## config.mk

```make
export PLATFORM = asap7
export DESIGN_NAME = alu_seq
export DESIGN_NICKNAME = d
export VERILOG_FILES = /design/src/rtl/alu_pkg.sv /design/src/rtl/alu_comb.sv /design/src/rtl/alu_seq.sv
export SDC_FILE = /design/constraint.sdc
export NUM_CORES = 1
export LEC_CHECK = 0
export BUFFER_PORTS_ARGS = -buffer_cell BUFx2_ASAP7_75t_R
export CAP_MARGIN = 40
export CORE_UTILIZATION = 35
export CORNER = TC
export CTS_CLUSTER_DIAMETER = 50
export DETAILED_ROUTE_END_ITERATION = 10
export PLACE_DENSITY_LB_ADDON = 0.08
export SLEW_MARGIN = 20
export SYNTH_ARGS = -nofsm -noshare
export SYNTH_HDL_FRONTEND = slang
export SYNTH_SLANG_ARGS = --single-unit
export TNS_END_PERCENT = 100
```

## constraint.sdc

```tcl
# times in ps, capacitances in fF
create_clock -name CLK -period 798 [get_ports CLK]
set_clock_uncertainty 20 [all_clocks]
set_input_delay 79.8 -clock CLK [delete_from_list [all_inputs] [get_ports CLK]]
set_output_delay 79.8 -clock CLK [all_outputs]
set_load 1 [all_outputs]
```

## src/rtl/alu_pkg.sv

```systemverilog
// +------------------------------------------------------------------+
// | alu_pkg : shared opcode/state types and default width for alu_seq |
// | rev 1.0                                                           |
// +------------------------------------------------------------------+
`timescale 1ns/1ps
`default_nettype none

package alu_pkg;

  localparam int ALU_WIDTH = 8;

  typedef enum logic [3:0] {
    OP_PASS0 = 4'd0,
    OP_PASS1 = 4'd1,
    OP_ADD   = 4'd2,
    OP_SUB   = 4'd3,
    OP_PASSA = 4'd4,
    OP_PASS5 = 4'd5,
    OP_PASS6 = 4'd6,
    OP_SHL   = 4'd7,
    OP_SHR   = 4'd8,
    OP_AND   = 4'd9,
    OP_XOR   = 4'd10,
    OP_EQ    = 4'd11,
    OP_LT    = 4'd12,
    OP_GT    = 4'd13,
    OP_MUL   = 4'd14,
    OP_ZSEL  = 4'd15
  } op_t;

  typedef enum logic [1:0] {
    IDLE  = 2'd0,
    SHIFT = 2'd1,
    MUL   = 2'd2,
    DONE  = 2'd3
  } state_t;

endpackage

`default_nettype wire

```

## src/rtl/alu_comb.sv

```systemverilog
// +------------------------------------------------------------------+
// | alu_comb : single-cycle result and carry/flag for every opcode    |
// | rev 1.0                                                           |
// +------------------------------------------------------------------+
`timescale 1ns/1ps
`default_nettype none

module alu_comb
  import alu_pkg::*;
#(
  parameter int WIDTH = ALU_WIDTH
) (
  input  logic [3:0]       op,
  input  logic             mode,
  input  logic [WIDTH-1:0] a,
  input  logic [WIDTH-1:0] b,
  output logic [WIDTH-1:0] out,
  output logic             c_out
);

  logic [WIDTH:0] sum;
  logic [WIDTH:0] diff;

  // The extra top bit of diff is the unsigned borrow.
  assign sum  = {1'b0, a} + {1'b0, b};
  assign diff = {1'b0, a} - {1'b0, b};

  always_comb begin
    out   = b;
    c_out = 1'b0;
    case (op_t'(op))
      OP_ADD: begin
        out   = sum[WIDTH-1:0];
        c_out = sum[WIDTH];
      end
      OP_SUB: begin
        out   = diff[WIDTH-1:0];
        c_out = diff[WIDTH];
      end
      OP_PASSA: out = a;
      // With mode set these only reach here for a zero shift count.
      OP_SHL: begin
        if (!mode) begin
          out   = {b[WIDTH-2:0], 1'b0};
          c_out = b[WIDTH-1];
        end
      end
      OP_SHR: begin
        if (!mode) begin
          out   = {1'b0, b[WIDTH-1:1]};
          c_out = b[0];
        end
      end
      OP_AND:  out = a & b;
      OP_XOR:  out = a ^ b;
      OP_EQ:   out = WIDTH'(a == b);
      OP_LT:   out = WIDTH'(a < b);
      OP_GT:   out = WIDTH'(a > b);
      OP_MUL:  out = '0;
      OP_ZSEL: out = (a == '0) ? b : '0;
      default: out = b;
    endcase
  end

endmodule

`default_nettype wire

```

## src/rtl/alu_seq.sv

```systemverilog
// +------------------------------------------------------------------+
// | alu_seq : multi-cycle accumulator ALU with Start/Busy/Done        |
// | rev 1.0                                                           |
// +------------------------------------------------------------------+
`timescale 1ns/1ps
`default_nettype none

module alu_seq
  import alu_pkg::*;
#(
  parameter int WIDTH = ALU_WIDTH,
  parameter int SHW   = $clog2(WIDTH)
) (
  input  logic             CLK,
  input  logic             Reset_n,
  input  logic             Start,
  input  logic [3:0]       OP,
  input  logic             Mode,
  input  logic [WIDTH-1:0] R0,
  input  logic [WIDTH-1:0] Input,
  output logic             Busy,
  output logic             Done,
  output logic [WIDTH-1:0] Out,
  output logic [WIDTH-1:0] Hi,
  output logic             Zero,
  output logic             C_out
);

  localparam int            CW      = SHW + 1;
  localparam logic [CW-1:0] CNT_ONE = CW'(1);
  localparam logic [CW-1:0] CNT_MUL = CW'(WIDTH);

  state_t           state;
  logic [CW-1:0]    count;
  logic             sh_right;
  logic [WIDTH-1:0] sh_reg;
  logic [WIDTH-1:0] mcand;
  logic [WIDTH-1:0] p_hi;
  logic [WIDTH-1:0] p_lo;

  logic [WIDTH-1:0] comb_out;
  logic             comb_c;
  op_t              op_in;
  logic [SHW-1:0]   shamt;
  logic             is_mul;
  logic             is_shift_n;

  alu_comb #(.WIDTH(WIDTH)) u_comb (
    .op    (OP),
    .mode  (Mode),
    .a     (R0),
    .b     (Input),
    .out   (comb_out),
    .c_out (comb_c)
  );

  assign op_in      = op_t'(OP);
  assign shamt      = R0[SHW-1:0];
  assign is_mul     = (op_in == OP_MUL);
  assign is_shift_n = Mode && ((op_in == OP_SHL) || (op_in == OP_SHR)) && (shamt != '0);

  // One shift step per cycle; sh_bit is the bit leaving the register.
  logic [WIDTH-1:0] sh_next;
  logic             sh_bit;
  assign sh_next = sh_right ? {1'b0, sh_reg[WIDTH-1:1]} : {sh_reg[WIDTH-2:0], 1'b0};
  assign sh_bit  = sh_right ? sh_reg[0] : sh_reg[WIDTH-1];

  // Shift-add multiply: multiplier sits in p_lo and drains LSB-first
  // while the partial product grows down from p_hi.
  logic [WIDTH:0]   mul_sum;
  logic [WIDTH-1:0] mul_hi_next;
  logic [WIDTH-1:0] mul_lo_next;
  assign mul_sum     = {1'b0, p_hi} + (p_lo[0] ? {1'b0, mcand} : '0);
  assign mul_hi_next = mul_sum[WIDTH:1];
  assign mul_lo_next = {mul_sum[0], p_lo[WIDTH-1:1]};

  always_ff @(posedge CLK or negedge Reset_n) begin
    if (!Reset_n) begin
      state    <= IDLE;
      count    <= '0;
      sh_right <= 1'b0;
      sh_reg   <= '0;
      mcand    <= '0;
      p_hi     <= '0;
      p_lo     <= '0;
      Busy     <= 1'b0;
      Done     <= 1'b0;
      Out      <= '0;
      Hi       <= '0;
      Zero     <= 1'b0;
      C_out    <= 1'b0;
    end else begin
      Done <= 1'b0;
      case (state)
        IDLE: begin
          if (Start) begin
            Busy <= 1'b1;
            if (is_mul) begin
              mcand <= R0;
              p_hi  <= '0;
              p_lo  <= Input;
              count <= CNT_MUL;
              state <= MUL;
            end else if (is_shift_n) begin
              sh_reg   <= Input;
              sh_right <= (op_in == OP_SHR);
              count    <= {1'b0, shamt};
              state    <= SHIFT;
            end else begin
              Out   <= comb_out;
              Hi    <= '0;
              C_out <= comb_c;
              Zero  <= (comb_out == '0);
              state <= DONE;
            end
          end
        end
        SHIFT: begin
          sh_reg <= sh_next;
          count  <= count - CNT_ONE;
          if (count == CNT_ONE) begin
            Out   <= sh_next;
            Hi    <= '0;
            C_out <= sh_bit;
            Zero  <= (sh_next == '0);
            state <= DONE;
          end
        end
        MUL: begin
          p_hi  <= mul_hi_next;
          p_lo  <= mul_lo_next;
          count <= count - CNT_ONE;
          if (count == CNT_ONE) begin
            Out   <= mul_lo_next;
            Hi    <= mul_hi_next;
            C_out <= |mul_hi_next;
            Zero  <= (mul_lo_next == '0);
            state <= DONE;
          end
        end
        DONE: begin
          Busy  <= 1'b0;
          Done  <= 1'b1;
          state <= IDLE;
        end
        default: begin
          Busy  <= 1'b0;
          state <= IDLE;
        end
      endcase
    end
  end

endmodule

`default_nettype wire
```

==> results.cfg, run 1 <==
[status]
status = complete, no violations

[drt]
drt-initial-drc-count = 149
dr.pass1.iters = 4
drt-total-wl_um = 1880
ant_nets = 0
post_drt_wl_per_cell_um = 2.45
via_count = 5804
drt-vias-per-instance = 7.57
drc = 0

[clock_tree]
clk_pin_slew_ps = 24
cts.sinks = 59
h-tree-depth = 3
cts.path.max_buffers = 2
clkLatencyLatePin_ps = 65
cts_made_buffers = 9
cts_hold_buf = 0
ctsResizeCount = 0
cts_tree = done
cts_setup_buffers = 0
cts_root_buf = BUFx4

[synth]
synth_compound_area_frac = 0.312
syn_area_per_cell_sq_um = 0.128
yosys_warnings = 1
ys_types = 45
synth-xor-area-share = 0.0475
seq_area_frac_synth = 0.301
netlist_area_sq_um = 74.4
synth_comb_area_leader = compound AO/OA/AOI/OAI gates
ys_async_sr_fraction = 1.00
yosys-top-cells-area = DFFASRHQNx1, AO21x1, OA21x2, NAND2x1, AOI21x1
netlist_instances = 582
synth_simple_gate_area_frac = 0.212
synth_top_area_cell = DFFASRHQNx1
synthFlopType = DFFASRHQNx1
synth_fa_ha_area_frac = 0.0386
synth_top_area_share = 0.301
ys_seq_elements = 59

[power_and_ir_drop]
pwr-share-seq = 0.320
irDropWorstVdd_mv = 1.62
power_switching_w = 0.000272
internal_power_w = 0.000358
power_w = 0.000630
power_density_nw_per_um2 = 7670
power_frac_clock = 0.109
total_leakage_power_nw = 56.3
comb_power_share = 0.571
switching_share = 0.432

[floorplanning]
start_util = 0.358
die_area_sq_um = 275
die_h_um = 16.6
rows = 53
num_io_pins = 44
die_w_um = 16.6
fp.coreArea_sq_um = 208

[timing]
rsz0062_at_grt = no
relSlewSlack = 0.353
finalSetupViolations = 0
fin_crit_sh = 0.684
maxSlewViolCount = 0
finalHoldViolations = 0
tns_ps = 0
fmax_mhz = 1830
timing.hold.ws_ps = 6.21
layout_min_cycle_time_ps = 546
tightest_slew_ps = 207

[layout]
final_nets = 687
final_cells = 767
post-route-util = 0.396
syn2layout_area_growth_pct = 10.6
diodes = 0
final_common_cell = INVx1
final_cell_mix = INVx1, DFFASRHQNx1, TIEHIx1, AO21x1, BUFx2
drive_gt1_frac = 0.313
nFillCells = 1094

[worst_setup_path]
reg2reg_to = C_out$_DFFE_PN0P_
cp-startpoint = p_hi[0]$_DFFE_PN0P_
critPathRequiredTime_ps = 834
arrival_ps = 582
cp-endpoint = C_out$_DFFE_PN0P_
crit_fanout = 5
ff2ff_setup_slack_ps = 252
path_class = reg -> reg
worstReg2RegStart = p_hi[0]$_DFFE_PN0P_
reg2reg_depth = 13
cp-end-kind = register
startpoint_type = register

[global_route]
grt_pass1_wl_um = 2930
grt_pass1_vias = 5109
grt_max_degree = 27
grt_usage = 0.0839
grt_overflow = 0

[placement]
dp_cells = 751
io_buffers = 43
dpl.hpwl_um = 1420
gp_congestion = 0.558

[hold_path]
hold_class = in -> async

[job]
cap_viol_max_count = 0
==> synth_stat cells (5+ instances only) <==
cell type	n
AND3x1	18
BUFx2	27
OR4x1	9
AO32x1	6
BUFx3	10
MAJx2	11
OA21x2	34
NOR2x1	14
AO22x1	12
AOI211x1	6
NAND2x1	37
AND5x1	5
FAx1	7
DFFASRHQNx1	59
INVx1	62
OR2x2	10
OA211x2	23
OAI21x1	21
AND4x1	11
AOI21x1	25
AO21x1	45
AO221x1	11
XOR2x2	6
AND2x2	29
XNOR2x2	16
OAI22x1	5
OR3x1	33
==> worst max-delay path, cell delays in order (launching register included) <==
cell	delay (ps)
DFFASRHQNx1	72
OR2x2	33
MAJx2	28
OR2x2	26
MAJx2	38
OR4x1	40
AND5x1	31
MAJx2	35
AOI21x1	18
FAx1	72
AND4x1	41
OA211x2	26
AND5x1	44
AOI22x1	14
==> worst min-delay path by stage <==
stage | startpoint | end | slack, ps | cells past startpoint
detailed placement | p_hi[7]$_DFFE_PN0P_ | p_hi[7]$_DFFE_PN0P_ | 38 | 1
CTS | Reset_n | sh_reg[0]$_DFFE_PN0P_ | 5 | 2
floorplan | Hi[6]$_DFFE_PN0P_ | Hi[6]$_DFFE_PN0P_ | 35 | 1
global placement | Hi[6]$_DFFE_PN0P_ | Hi[6]$_DFFE_PN0P_ | 37 | 1
finish | Reset_n | Out[5]$_DFFE_PN0P_ | 6 | 2
global route | Reset_n | sh_reg[7]$_DFFE_PN0P_ | 5 | 2
==> per-stage QoR <==
stage / setup slack, ps / instance area [sq um]
after floorplan: 279 / 76.9
after detailed placement: 260 / 80.5
final: 252 / 82.2
after global routing: 239 / 82.2
after global placement: 263 / 79.7
after CTS: 254 / 82.2
==> power by group through the flow <==
| stage | clock network (W) | logic, W | registers, W |
|---|---|---|---|
| 2_1_floorplan | 0 | 0.000328 | 0.000185 |
| 3_3_place_gp | 0 | 0.000356 | 0.000204 |
| 3_5_place_dp | 0 | 0.000361 | 0.000205 |
| 4_1_cts | 0.0000702 | 0.000362 | 0.000202 |
| 5_1_grt | 0.0000733 | 0.000379 | 0.000206 |
| 6_report | 0.0000688 | 0.000360 | 0.000202 |
==> logic make-up (layout without fill, tap and decap cells) <==
logic type / Yosys count / count (layout)
AOI/OAI and AO/OA: 200 / 200
and+or+nand+nor: 172 / 172
buffers and inverters: 110 / 131
DFF: 59 / 59
xor gates and xnor gates: 22 / 22
adders and majority gates: 18 / 18
other: 1 / 59
==> layer usage <==
metal  vias up  wire (um)  track usage
M6           0          0            0
M1        2136          -            -
M2        3345        793        0.209
M4          24        145       0.0217
M5           0         27       0.0178
M7           -          0            0
M3         299        912        0.161
==> final cells by class <==
class                   instances  area (sq um)  share of cell area
clock buffers                  10          1.12              0.0137
clock inverters                 6         0.583             0.00709
inverters                      68          3.11              0.0378
multi-input cells             412          45.4               0.552
flip-flops and latches         59          22.4               0.272
well taps                     106          3.09              0.0376
tie cells                      59          2.58              0.0314
repair buffers                 47          4.01              0.0488
(Power assumes the default switching activity.)
==> run 2: changes to the inputs <==
==> constraint.sdc (replaced) <==
# times in ps, capacitances in fF
create_clock -name CLK -period 560 [get_ports CLK]
set_clock_uncertainty 20 [all_clocks]
set_input_delay 56 -clock CLK [delete_from_list [all_inputs] [get_ports CLK]]
set_output_delay 56 -clock CLK [all_outputs]
set_load 1 [all_outputs]
==> results.cfg, run 2 (same netlist as run 1, synthesis figures left out) <==
[status]
status = complete, no violations

[drt]
dr.pass1.iters = 4
post_drt_wl_per_cell_um = 2.44
via_count = 5830
drt-initial-drc-count = 162
ant_nets = 0
drt-total-wl_um = 1880
drc = 0
drt-vias-per-instance = 7.57

[hold_path]
hold_class = in -> reg

[clock_tree]
clk_pin_slew_ps = 25
cts_made_buffers = 9
ctsResizeCount = 0
cts_setup_buffers = 0
h-tree-depth = 3
cts_root_buf = BUFx4
cts.sinks = 59
cts.path.max_buffers = 2
cts_hold_buf = 1
cts_tree = done
clkLatencyLatePin_ps = 65

[placement]
pre_cts_slack_ps = 37.5
dpl.hpwl_um = 1420
gp_congestion = 0.567
dpl_cell_area_sq_um = 80.2
dp_cells = 753
io_buffers = 43

[worst_setup_path]
reg2reg_depth = 13
cp-end-kind = register
critPathRequiredTime_ps = 596
path_class = reg -> reg
crit_fanout = 5
reg2reg_to = C_out$_DFFE_PN0P_
cp-startpoint = p_hi[0]$_DFFE_PN0P_
critical_path_buf_inv_count = 0
crit_top_cell = MAJx2
cp_top_family = simple AND/OR/NAND/NOR gates
arrival_ps = 565
startpoint_type = register
ff2ff_setup_slack_ps = 31
critPathMaxStageDelay_ps = 72
crit_chain = OR2x2 > MAJx2 > OR2x2 > MAJx2 > OR4x1 > AND5x1 > MAJx2 > AOI21x1 > FAx1 > AND4x1 > OA211x2 > AND5x1 > AOI22x1
crit_slowest_cell = DFFASRHQNx1
cp-endpoint = C_out$_DFFE_PN0P_
worstSetupPathDepth = 13
worstReg2RegStart = p_hi[0]$_DFFE_PN0P_

[layout]
syn2layout_area_growth_pct = 10.3
final_nets = 690
diodes = 0
final_common_cell = INVx1
stdcell_area_sq_um = 82.0
multi_input_area_sq_um = 45.4
drive_gt1_frac = 0.316
seq_area_sq_um = 22.4
nFillCells = 1051
final_cell_mix = INVx1, DFFASRHQNx1, TIEHIx1, AO21x1, BUFx2
final_cells = 770

[global_route]
grt_use_m3 = 0.161
grt_pass1_vias = 5281
m2_usage = 0.208
busiest_layer = M2
grt_use_m4 = 0.0191
grt_usage = 0.0835
grt_overflow = 0
grt_pass1_wl_um = 2940
grt_max_degree = 34

[power_and_ir_drop]
switching_share = 0.433
total_leakage_power_nw = 55.3
internal_power_w = 0.000509
pwr-share-seq = 0.311
power_switching_w = 0.000389
power_density_nw_per_um2 = 10900
irDropWorstVdd_mv = 2.28
comb_power_share = 0.588
power_frac_clock = 0.101

[floorplanning]
num_io_pins = 44
die_area_sq_um = 275
die_w_um = 16.6
rows = 53
fp.coreArea_sq_um = 208
die_h_um = 16.6
start_util = 0.358

[timing]
tns_ps = 0
finalHoldViolations = 0
layout_min_cycle_time_ps = 529
timing.hold.ws_ps = 6.38
rsz0062_at_grt = no
fin_crit_sh = 0.944
tightest_slew_ps = 157
fmax_mhz = 1890
relSlewSlack = 0.510
worst_slack_ps = 31.4
finalSetupViolations = 0
maxSlewViolCount = 0

[job]
cap_viol_max_count = 0
-- run 2: metrics by stage --
stage / util / total power (W)
after global routing: 0.394 / 0.000938
final: 0.394 / 0.000898
after global placement: 0.386 / 0.000811
after floorplan: - / 0.000731
after detailed placement: 0.386 / 0.000813
after CTS: 0.394 / 0.000903
-- run 2: worst reg2reg max path, stage by stage (launching register included) --
cell and delay, ps:
DFFASRHQNx1 72, OR2x2 33, MAJx2 28, OR2x2 26, MAJx2 38, OR4x1 41, AND5x1 30, MAJx2 34
AOI21x1 18, FAx1 61, AND4x1 37, OA211x2 26, AND5x1 44, AOI22x1 14
-- run 2: routing by layer --
metal / wire length, um / part of all wire
M4: 149 / 0.079
M5: 34 / 0.018
M7: 0 / 0
M2: 803 / 0.43
M6: 0 / 0
M3: 893 / 0.48
-- run 2: layout make-up --
class	instances	area share
Tap cell	106	0.0377
Clock inverter	7	0.0101
Sequential cell	59	0.273
Timing Repair Buffer	50	0.0455
Clock buffer	9	0.0112
Tie cell	59	0.0315
Multi-Input combinational cell	412	0.553
Inverter	68	0.0379
-- run 2: how the worst min path moves through the flow --
stage,start,endpoint,slack [ps],cells after the start
3_3_place_gp,Hi[7]$_DFFE_PN0P_,Hi[7]$_DFFE_PN0P_,37,1
6_report,R0[3],mcand[3]$_DFFE_PN0P_,6,2
4_1_cts,R0[3],mcand[3]$_DFFE_PN0P_,4,2
5_1_grt,R0[3],mcand[3]$_DFFE_PN0P_,1,2
3_5_place_dp,Hi[6]$_DFFE_PN0P_,Hi[6]$_DFFE_PN0P_,37,1
2_1_floorplan,Reset_n,Busy$_DFFE_PN0P_,15,0
-- run 2: power by group through the flow --
| stage | logic, W | registers, W | clock network [W] |
|---|---|---|---|
| 2_1_floorplan | 0.000467 | 0.000264 | 0 |
| 3_3_place_gp | 0.000527 | 0.000283 | 0 |
| 3_5_place_dp | 0.000529 | 0.000284 | 0 |
| 4_1_cts | 0.000530 | 0.000280 | 0.0000926 |
| 5_1_grt | 0.000556 | 0.000285 | 0.0000964 |
| 6_report | 0.000528 | 0.000279 | 0.0000903 |
